<file path="config.mk">
export PLATFORM = asap7
export DESIGN_NAME = mips32_mem_arbiter
export DESIGN_NICKNAME = d
export VERILOG_FILES = /design/src/rtl/mips32_mem_pkg.sv /design/src/rtl/mips32_mem_pick.sv /design/src/rtl/mips32_mem_arbiter.sv
export SDC_FILE = /design/constraint.sdc
export NUM_CORES = 1
export LEC_CHECK = 0
export ABC_AREA = 1
export BUFFER_PORTS_ARGS = -buffer_cell BUFx2_ASAP7_75t_R
export CORE_MARGIN = 2.5
export CORE_UTILIZATION = 40
export CORNER = BC
export DETAILED_ROUTE_END_ITERATION = 12
export GPL_ROUTABILITY_DRIVEN = 0
export SKIP_CTS_REPAIR_TIMING = 1
export SYNTH_ARGS = -nofsm -noshare
export SYNTH_HDL_FRONTEND = slang
export SYNTH_SLANG_ARGS = --single-unit
</file>
<file path="constraint.sdc">
# times in ps, capacitances in fF
create_clock -name clk1 -period 320 [get_ports clk1]
set_input_delay 16 -clock clk1 [delete_from_list [all_inputs] [get_ports clk1]]
set_output_delay 16 -clock clk1 [all_outputs]
set_load 2 [all_outputs]
</file>
<file path="src/rtl/mips32_mem_pkg.sv">
// Shared definitions for the mips32 single-port memory arbiter:
// requester IDs, arbiter FSM states and legal RAM latency bounds.
package mips32_mem_pkg;

    typedef enum logic [1:0] {
        ID_HOST  = 2'd0,
        ID_DATA  = 2'd1,
        ID_FETCH = 2'd2,
        ID_NONE  = 2'd3
    } req_id_e;

    typedef enum logic [1:0] {
        IDLE  = 2'd0,
        ISSUE = 2'd1,
        WAIT  = 2'd2,
        RESP  = 2'd3
    } arb_state_e;

    localparam int unsigned MEM_LAT_MIN = 1;
    localparam int unsigned MEM_LAT_MAX = 4;

endpackage

</file>
<file path="src/rtl/mips32_mem_pick.sv">
// Combinational priority picker: host > data > fetch, except that a
// starved fetch request wins outright.
module mips32_mem_pick
    import mips32_mem_pkg::*;
(
    input  logic    h_req,
    input  logic    d_req,
    input  logic    f_req,
    input  logic    starve,
    output req_id_e winner
);

    always_comb begin
        winner = ID_NONE;
        if (f_req && starve) begin
            winner = ID_FETCH;
        end else if (h_req) begin
            winner = ID_HOST;
        end else if (d_req) begin
            winner = ID_DATA;
        end else if (f_req) begin
            winner = ID_FETCH;
        end
    end

endmodule

</file>
<file path="src/rtl/mips32_mem_arbiter.sv">
// Single-port RAM arbiter for host, MEM-stage data and IF-stage fetch
// requesters; serialises accesses and hides the RAM read latency.
module mips32_mem_arbiter
    import mips32_mem_pkg::*;
#(
    parameter int unsigned AW         = 10,
    parameter int unsigned DW         = 32,
    parameter int unsigned MEM_LAT    = 1,
    parameter int unsigned STARVE_LIM = 8
) (
    input  logic          clk1,
    input  logic          rst_n,
    input  logic          h_req,
    input  logic          h_we,
    input  logic [AW-1:0] h_addr,
    input  logic [DW-1:0] h_wdata,
    output logic          h_ack,
    output logic [DW-1:0] h_rdata,
    input  logic          d_req,
    input  logic          d_we,
    input  logic [AW-1:0] d_addr,
    input  logic [DW-1:0] d_wdata,
    output logic          d_ack,
    output logic [DW-1:0] d_rdata,
    input  logic          f_req,
    input  logic [AW-1:0] f_addr,
    output logic          f_ack,
    output logic [DW-1:0] f_rdata,
    output logic          mem_en,
    output logic          mem_we,
    output logic [AW-1:0] mem_addr,
    output logic [DW-1:0] mem_wdata,
    input  logic [DW-1:0] mem_rdata,
    output logic          busy,
    output logic [1:0]    grant_id
);

    localparam int unsigned SW = $clog2(STARVE_LIM + 1);
    localparam int unsigned LW = $clog2(MEM_LAT_MAX);
    localparam logic [SW-1:0] STARVE_MAX = SW'(STARVE_LIM);
    localparam logic [LW-1:0] LAT_LOAD   = LW'((MEM_LAT > 1) ? MEM_LAT - 2 : 0);

    arb_state_e    state_q, state_d;
    req_id_e       grant_q, grant_d;
    req_id_e       winner;
    logic [SW-1:0] starve_q, starve_d;
    logic [LW-1:0] lat_q, lat_d;
    logic          we_q, we_d;
    logic [AW-1:0] addr_q, addr_d;
    logic [DW-1:0] wdata_q, wdata_d;
    logic          mem_en_q, mem_en_d;
    logic          mem_we_q, mem_we_d;
    logic          busy_q, busy_d;
    logic          h_ack_q, h_ack_d;
    logic          d_ack_q, d_ack_d;
    logic          f_ack_q, f_ack_d;
    logic [DW-1:0] h_rdata_q, h_rdata_d;
    logic [DW-1:0] d_rdata_q, d_rdata_d;
    logic [DW-1:0] f_rdata_q, f_rdata_d;

    mips32_mem_pick u_pick (
        .h_req  (h_req),
        .d_req  (d_req),
        .f_req  (f_req),
        .starve (starve_q == STARVE_MAX),
        .winner (winner)
    );

    always_comb begin
        state_d   = state_q;
        grant_d   = grant_q;
        starve_d  = starve_q;
        lat_d     = lat_q;
        we_d      = we_q;
        addr_d    = addr_q;
        wdata_d   = wdata_q;
        mem_en_d  = 1'b0;
        mem_we_d  = 1'b0;
        h_rdata_d = h_rdata_q;
        d_rdata_d = d_rdata_q;
        f_rdata_d = f_rdata_q;

        case (state_q)
            IDLE: begin
                grant_d = winner;
                if (winner != ID_NONE) begin
                    state_d  = ISSUE;
                    mem_en_d = 1'b1;
                    case (winner)
                        ID_HOST: begin
                            we_d = h_we; addr_d = h_addr; wdata_d = h_wdata;
                        end
                        ID_DATA: begin
                            we_d = d_we; addr_d = d_addr; wdata_d = d_wdata;
                        end
                        default: begin
                            we_d = 1'b0; addr_d = f_addr;
                        end
                    endcase
                    mem_we_d = we_d;
                    if (winner == ID_FETCH) begin
                        starve_d = '0;
                    end else if (f_req && (starve_q != STARVE_MAX)) begin
                        starve_d = starve_q + SW'(1);
                    end
                end
            end
            ISSUE: begin
                if (MEM_LAT == 1) begin
                    state_d = RESP;
                end else begin
                    lat_d   = LAT_LOAD;
                    state_d = WAIT;
                end
            end
            WAIT: begin
                if (lat_q == '0) begin
                    state_d = RESP;
                end else begin
                    lat_d = lat_q - LW'(1);
                end
            end
            default: begin
                state_d = IDLE;
                grant_d = ID_NONE;
                if (!we_q) begin
                    case (grant_q)
                        ID_HOST:  h_rdata_d = mem_rdata;
                        ID_DATA:  d_rdata_d = mem_rdata;
                        ID_FETCH: f_rdata_d = mem_rdata;
                        default:  ;
                    endcase
                end
            end
        endcase

        busy_d  = (state_d != IDLE);
        h_ack_d = (state_d == RESP) && (grant_q == ID_HOST);
        d_ack_d = (state_d == RESP) && (grant_q == ID_DATA);
        f_ack_d = (state_d == RESP) && (grant_q == ID_FETCH);
    end

    always_ff @(posedge clk1) begin
        if (!rst_n) begin
            state_q   <= IDLE;
            grant_q   <= ID_NONE;
            starve_q  <= '0;
            lat_q     <= '0;
            we_q      <= 1'b0;
            addr_q    <= '0;
            wdata_q   <= '0;
            mem_en_q  <= 1'b0;
            mem_we_q  <= 1'b0;
            busy_q    <= 1'b0;
            h_ack_q   <= 1'b0;
            d_ack_q   <= 1'b0;
            f_ack_q   <= 1'b0;
            h_rdata_q <= '0;
            d_rdata_q <= '0;
            f_rdata_q <= '0;
        end else begin
            state_q   <= state_d;
            grant_q   <= grant_d;
            starve_q  <= starve_d;
            lat_q     <= lat_d;
            we_q      <= we_d;
            addr_q    <= addr_d;
            wdata_q   <= wdata_d;
            mem_en_q  <= mem_en_d;
            mem_we_q  <= mem_we_d;
            busy_q    <= busy_d;
            h_ack_q   <= h_ack_d;
            d_ack_q   <= d_ack_d;
            f_ack_q   <= f_ack_d;
            h_rdata_q <= h_rdata_d;
            d_rdata_q <= d_rdata_d;
            f_rdata_q <= f_rdata_d;
        end
    end

    // RAM output is itself registered and only valid during the ack cycle,
    // so the owner's rdata forwards it then and holds the captured copy after.
    assign h_rdata   = (h_ack_q && !we_q) ? mem_rdata : h_rdata_q;
    assign d_rdata   = (d_ack_q && !we_q) ? mem_rdata : d_rdata_q;
    assign f_rdata   = (f_ack_q && !we_q) ? mem_rdata : f_rdata_q;
    assign h_ack     = h_ack_q;
    assign d_ack     = d_ack_q;
    assign f_ack     = f_ack_q;
    assign mem_en    = mem_en_q;
    assign mem_we    = mem_we_q;
    assign mem_addr  = addr_q;
    assign mem_wdata = wdata_q;
    assign busy      = busy_q;
    assign grant_id  = grant_q;

endmodule
</file>
==> flow_summary.yaml, run 1 <==
global_routing:
  grt_pass1_wl_mm: 4.69
  grt_start_max_net_pins: 65
  groute.usage.overall: 0.0732
  overflow: 0
  first_global_vias: 8208
drt:
  remaining_drc_errors: 0
  wl_m4_um: 483
  wl_per_cell_um: 2.09
  top_layer: "M5"
  postRouteWirelength_mm: 3.44
  antenna_left: 0
  routed_via_density: 6.15
  dr.pass1.iters: 4
  drt_iter0_markers: 138
  vias: 10100
  wl_m3_mm: 1.52
  wl_m2_mm: 1.22
yosys:
  synth_warnings: 1
  syn-num-nets: 1118
  synthDistinctLibCells: 26
  synth-xor-area-share: 0
  netlist_instances: 985
  synth_simple_gate_area_frac: 0.175
  synth_comb_area_leader: "compound AO/OA/AOI/OAI gates"
  synth.avg_cell_area_sq_um: 0.126
  synth-seq-cells: 155
  synth_fa_ha_area_frac: 0
  synth-compound-area-share: 0.368
  syn_area_sq_um: 124
  synth_seq_area_share: 0.364
clock_network:
  cts_num_sinks: 155
  cts_max_level: 4
  cts_buffers: 17
  clk_pin_slew_ps: 13
  clockBufferDepth: 2
  cts_root_buf: "BUFx4"
  insertion_delay_ps: 63
  cts_tree: "built"
placed_design:
  place_area_sq_um: 143
  dp.cells: 1336
  port_buffers: 278
  place_hpwl_mm: 2.50
final_layout:
  design_area_sq_um: 169
  antenna_cells: 0
  nets: 1634
  n_fill_cell: 1685
  drive_above_1_share: 0.558
  instances_no_fill: 1642
  area_growth_pct: 36.1
status:
  status: "finished, violations left"
  failed_checks: "negative hold slack"
sta:
  tightest_slew_ps: 164
  maxSlewViolCount: 0
  finalSetupTns_ps: 0
  hold_viol: 9
  timing.fmax_ghz: 3.46
  setup_violations: 0
  finalCriticalPeriod_ps: 289
  rsz0062_at_grt: "false"
  finalCritPeriodShare: 0.902
  whs_ps: -19.6
  slew_headroom: 0.487
  skew_ps: 3.97
critical_path:
  regToRegStartpoint: "state_q[1]"
  path_max_fanout: 35
  r2r_cells: 7
  startpoint_type: "flip-flop"
  arrival_ps: 273
  crit_path_end_kind: "output port"
  path_class: "reg2out"
  r2r_slack_ps: 75
  cp-endpoint: "d_rdata[29]"
  worstSetupStartpoint: "we_q"
  cp.required_ps: 304
  timing.rr.end: "h_rdata_q[12]"
flow_run:
  cap_viol_max_count: 0
power_and_ir_drop:
  p_leak_nw: 108
  ir_worst_vdd_v: 0.00495
  powerDensity_nw_per_um2: 16500
floorplanning:
  die_h_um: 22.6
  fp-row-count: 64
  ios: 279
  initial_utilization: 0.410
  die_area_sq_um: 512
  core_sq_um: 303
  dieWidth_um: 22.6
hold_path:
  hold_path_class: "in2reg"
[layout by cell type (no fill, tap or decap), drive strengths merged]
master  netlist  layout
NAND3         1       1
OA211         1       1
AOI22         1       1
OAI21        46      46
NAND2       163     163
NOR3         11      11
AND2          6       6
OA21        192     192
NOR2         15      15
OR2          32      32
INV         110     117
DFFHQN      155     155
OR3           1       1
BUF          71     593
AOI211        3       3
AO21          4       4
AOI21       168     168
OR4           1       1
AND3          4       4
[final cells by class]
cell class,count,area [sq um],share of cell area
Clock buffer,25,5.00,0.0296
Sequential cell,155,45.2,0.267
Timing Repair Buffer,568,42.0,0.249
Tap cell,128,3.73,0.0221
Multi-Input combinational cell,649,67.6,0.400
Inverter,110,4.91,0.0291
Clock inverter,7,0.569,0.00336
[where the power goes]
part	switching, mW	total (mW)	internal [mW]	leakage (nW)
Sequential	0.0815	1.00	0.922	25.3
Combinational	0.561	1.05	0.485	77.5
Clock	0.300	0.748	0.448	5.16
Total	0.943	2.80	1.85	108
[state kept, by name (all words and copies together), names as in the netlist]
signal	flops
we_q	1
mem_addr	10
lat_q	2
f_ack	1
mem_we	1
busy	1
mem_wdata	32
d_rdata_q	32
starve_q	4
grant_id	2
h_ack	1
state_q	2
h_rdata_q	32
f_rdata_q	32
mem_en	1
d_ack	1
[Yosys cell counts]
library cell | count | area share
AO21x1 | 4 | 0.0028
BUFx2 | 33 | 0.019
OAI21x1 | 46 | 0.043
OR3x1 | 1 | 0.00070
AND2x2 | 6 | 0.0042
NOR2x1 | 12 | 0.0085
OR2x2 | 32 | 0.023
BUFx4f | 1 | 0.00094
OR4x1 | 1 | 0.00082
NAND3x1 | 1 | 0.0013
NAND2x2 | 3 | 0.0035
INVx2 | 5 | 0.0023
AOI211x1 | 3 | 0.0042
OA21x2 | 192 | 0.16
DFFHQNx1 | 155 | 0.36
AOI21x1 | 168 | 0.16
INVx1 | 105 | 0.037
NOR2x2 | 3 | 0.0035
BUFx4 | 2 | 0.0016
AND3x1 | 4 | 0.0028
NAND2x1 | 160 | 0.11
AOI22x1 | 1 | 0.0012
BUFx3 | 19 | 0.013
NOR3x1 | 11 | 0.014
OA211x2 | 1 | 0.00094
BUFx6f | 16 | 0.019
[logic make-up (layout without fill, tap and decap cells)]
group                  after synthesis  in the layout
and+or+nand+nor                    234            234
DFF                                155            155
buffers and inverters              181            710
AOI/OAI and AO/OA                  415            415
[how the worst min path moves through the flow]
stage                           start             to  slack [ps]  cells after the start
after detailed placement   h_wdata[2]   mem_wdata[2]          33                      3
after global placement     h_wdata[2]   mem_wdata[2]          33                      3
after floorplan            h_wdata[0]   mem_wdata[0]          20                      2
after global routing        h_addr[3]    mem_addr[3]         -22                      5
final                       h_addr[1]    mem_addr[1]         -20                      5
after CTS                 h_wdata[23]  mem_wdata[23]         -36                      3
[critical path, cell delays in order (launching register included)]
cell,delay [ps]
DFFHQNx1,58
NAND2x2,56
BUFx6f,35
NAND2x1,10
OA21x2,15
BUFx2,16
[layer usage]
metal	track usage	up-vias
M1	-	4256
M2	0.142	5177
M3	0.126	470
M4	0.0616	188
M5	0.0333	0
M6	0	0
M7	0	-
[stage by stage]
stage / power [mW] / hold slack [ps] / setup WS (ps) / util
CTS: 2.69 / -35.9 / 26.5 / 0.492
finish: 2.80 / -19.6 / 31.3 / 0.557
floorplan: 1.69 / 19.9 / 143 / -
detailed placement: 1.96 / 33.1 / 91.1 / 0.473
global route: 2.90 / -21.6 / 19.3 / 0.557
global placement: 1.95 / 33.0 / 94.0 / 0.473
(Power assumes the default switching activity.)
==> run 2, diff against run 1 <==
--- a/config.mk
+++ b/config.mk
@@ -12,6 +12,7 @@
 export CORNER = BC
 export DETAILED_ROUTE_END_ITERATION = 12
 export GPL_ROUTABILITY_DRIVEN = 0
+export REMOVE_ABC_BUFFERS = 1
 export SKIP_CTS_REPAIR_TIMING = 1
 export SYNTH_ARGS = -nofsm -noshare
 export SYNTH_HDL_FRONTEND = slang
==> flow_summary.yaml, run 2 (synthesis gave the netlist of run 1 again) <==
status:
  status: "finished, violations left"
  failed_checks: "negative hold slack"
hold_path:
  min_to: "mem_addr[2]"
  min_path_cells: 5
  hold_path_class: "in2reg"
  hp-start: "h_addr[2]"
final_layout:
  drive_above_1_share: 0.560
  multi_input_area_sq_um: 67.6
  n_fill_cell: 1735
  final_common_cell: "BUFx2"
  layout_common_cells: "BUFx2 (556), OA21x2 (192), AOI21x1 (168)"
  seq_area_sq_um: 45.2
  instances_no_fill: 1649
  antenna_cells: 0
  area_growth_pct: 36.7
  nets: 1641
sta:
  timing.fmax_ghz: 3.65
  hold_viol: 6
  finalCriticalPeriod_ps: 274
  finalSetupTns_ps: 0
  skew_ps: 4.27
  maxSlewViolCount: 0
  finalCritPeriodShare: 0.855
  slew_headroom: 0.469
  whs_ps: -19.8
  setup_violations: 0
  rsz0062_at_grt: "false"
  tightest_slew_ps: 170
critical_path:
  cp.required_ps: 304
  worstSetupStartpoint: "we_q"
  crit_path_end_kind: "output port"
  startpoint_type: "flip-flop"
  arrival_ps: 258
  r2r_cells: 7
  path_max_fanout: 22
  regToRegStartpoint: "state_q[1]"
  timing.rr.end: "f_rdata_q[14]"
  path_class: "reg2out"
  r2r_slack_ps: 82
placed_design:
  place_hpwl_mm: 2.57
  port_buffers: 278
  dp.cells: 1339
global_routing:
  overflow: 0
  groute.usage.overall: 0.0742
  grt_pass1_wl_mm: 4.77
  grt_start_max_net_pins: 45
  first_global_vias: 8273
clock_network:
  clockBufferDepth: 2
  cts_max_level: 4
  cts_root_buf: "BUFx4"
  cts_tree: "built"
  insertion_delay_ps: 64
  cts_buffers: 17
  cts_num_sinks: 155
  clk_pin_slew_ps: 13
drt:
  antenna_left: 0
  drt_iter0_markers: 111
  dr.pass1.iters: 4
  postRouteWirelength_mm: 3.47
  routed_via_density: 6.17
  vias: 10200
  wl_per_cell_um: 2.10
  remaining_drc_errors: 0
power_and_ir_drop:
  ir_worst_vdd_v: 0.00486
  powerDensity_nw_per_um2: 16300
  p_leak_nw: 109
floorplanning:
  die_h_um: 22.6
  ios: 279
  dieWidth_um: 22.6
  fp-row-count: 64
  core_sq_um: 303
  initial_utilization: 0.410
  die_area_sq_um: 512
flow_run:
  cap_viol_max_count: 0
## run 2: report_power, final
| group | switching [mW] | leakage (nW) | internal (mW) | total [mW] |
|---|---|---|---|---|
| logic | 0.564 | 78.4 | 0.483 | 1.05 |
| registers | 0.0824 | 25.3 | 0.921 | 1.00 |
| clock network | 0.310 | 4.99 | 0.414 | 0.724 |
## run 2: critical path, cell delays in order (launching register included)
cell and delay [ps]:
DFFHQNx1 58, NAND2x2 50, BUFx3 40, NAND2x1 9, OA21x2 14, BUFx2 15
## run 2: worst max-delay path by stage
| stage | to | slack [ps] | depth (start not counted) |
|---|---|---|---|
| after detailed placement | f_rdata_q[4] | 90 | 6 |
| after global placement | f_rdata_q[4] | 93 | 6 |
| final | d_rdata[8] | 46 | 5 |
| after CTS | d_rdata[29] | 45 | 5 |
| after global routing | d_rdata[29] | 35 | 5 |
| after floorplan | we_q | -92 | 4 |
## run 2: area by class of cell
type,instances,area share
timing repair buffer,575,0.252
clock buffer,22,0.0265
clock inverter,10,0.00661
multi-input combinational,649,0.398
tap,128,0.0220
sequential,155,0.266
inverter,110,0.0289
## run 2: through the flow
stage / setup WS, ps / area [sq um] / power (mW) / hold slack [ps] / utilization
6_report: 46.3 / 170 / 2.77 / -19.8 / 0.560
5_1_grt: 34.9 / 170 / 2.87 / -20.7 / 0.560
4_1_cts: 45.0 / 150 / 2.67 / -36.7 / 0.493
3_5_place_dp: 89.6 / 144 / 1.96 / 33.3 / 0.474
3_3_place_gp: 93.2 / 144 / 1.96 / 33.1 / 0.474
2_1_floorplan: -92.3 / 117 / 1.70 / 11.7 / -
## run 2: layer usage
| layer | global-route usage | wire length [um] | part of all wire | vias to the layer above |
|---|---|---|---|---|
| M7 | 0 | 0 | 0 | - |
| M6 | 0 | 0 | 0 | 0 |
| M5 | 0.0258 | 171 | 0.049 | 0 |
| M4 | 0.0619 | 500 | 0.14 | 118 |
| M3 | 0.124 | 1460 | 0.42 | 500 |
| M2 | 0.156 | 1330 | 0.38 | 5285 |
| M1 | - | - | - | 4270 |
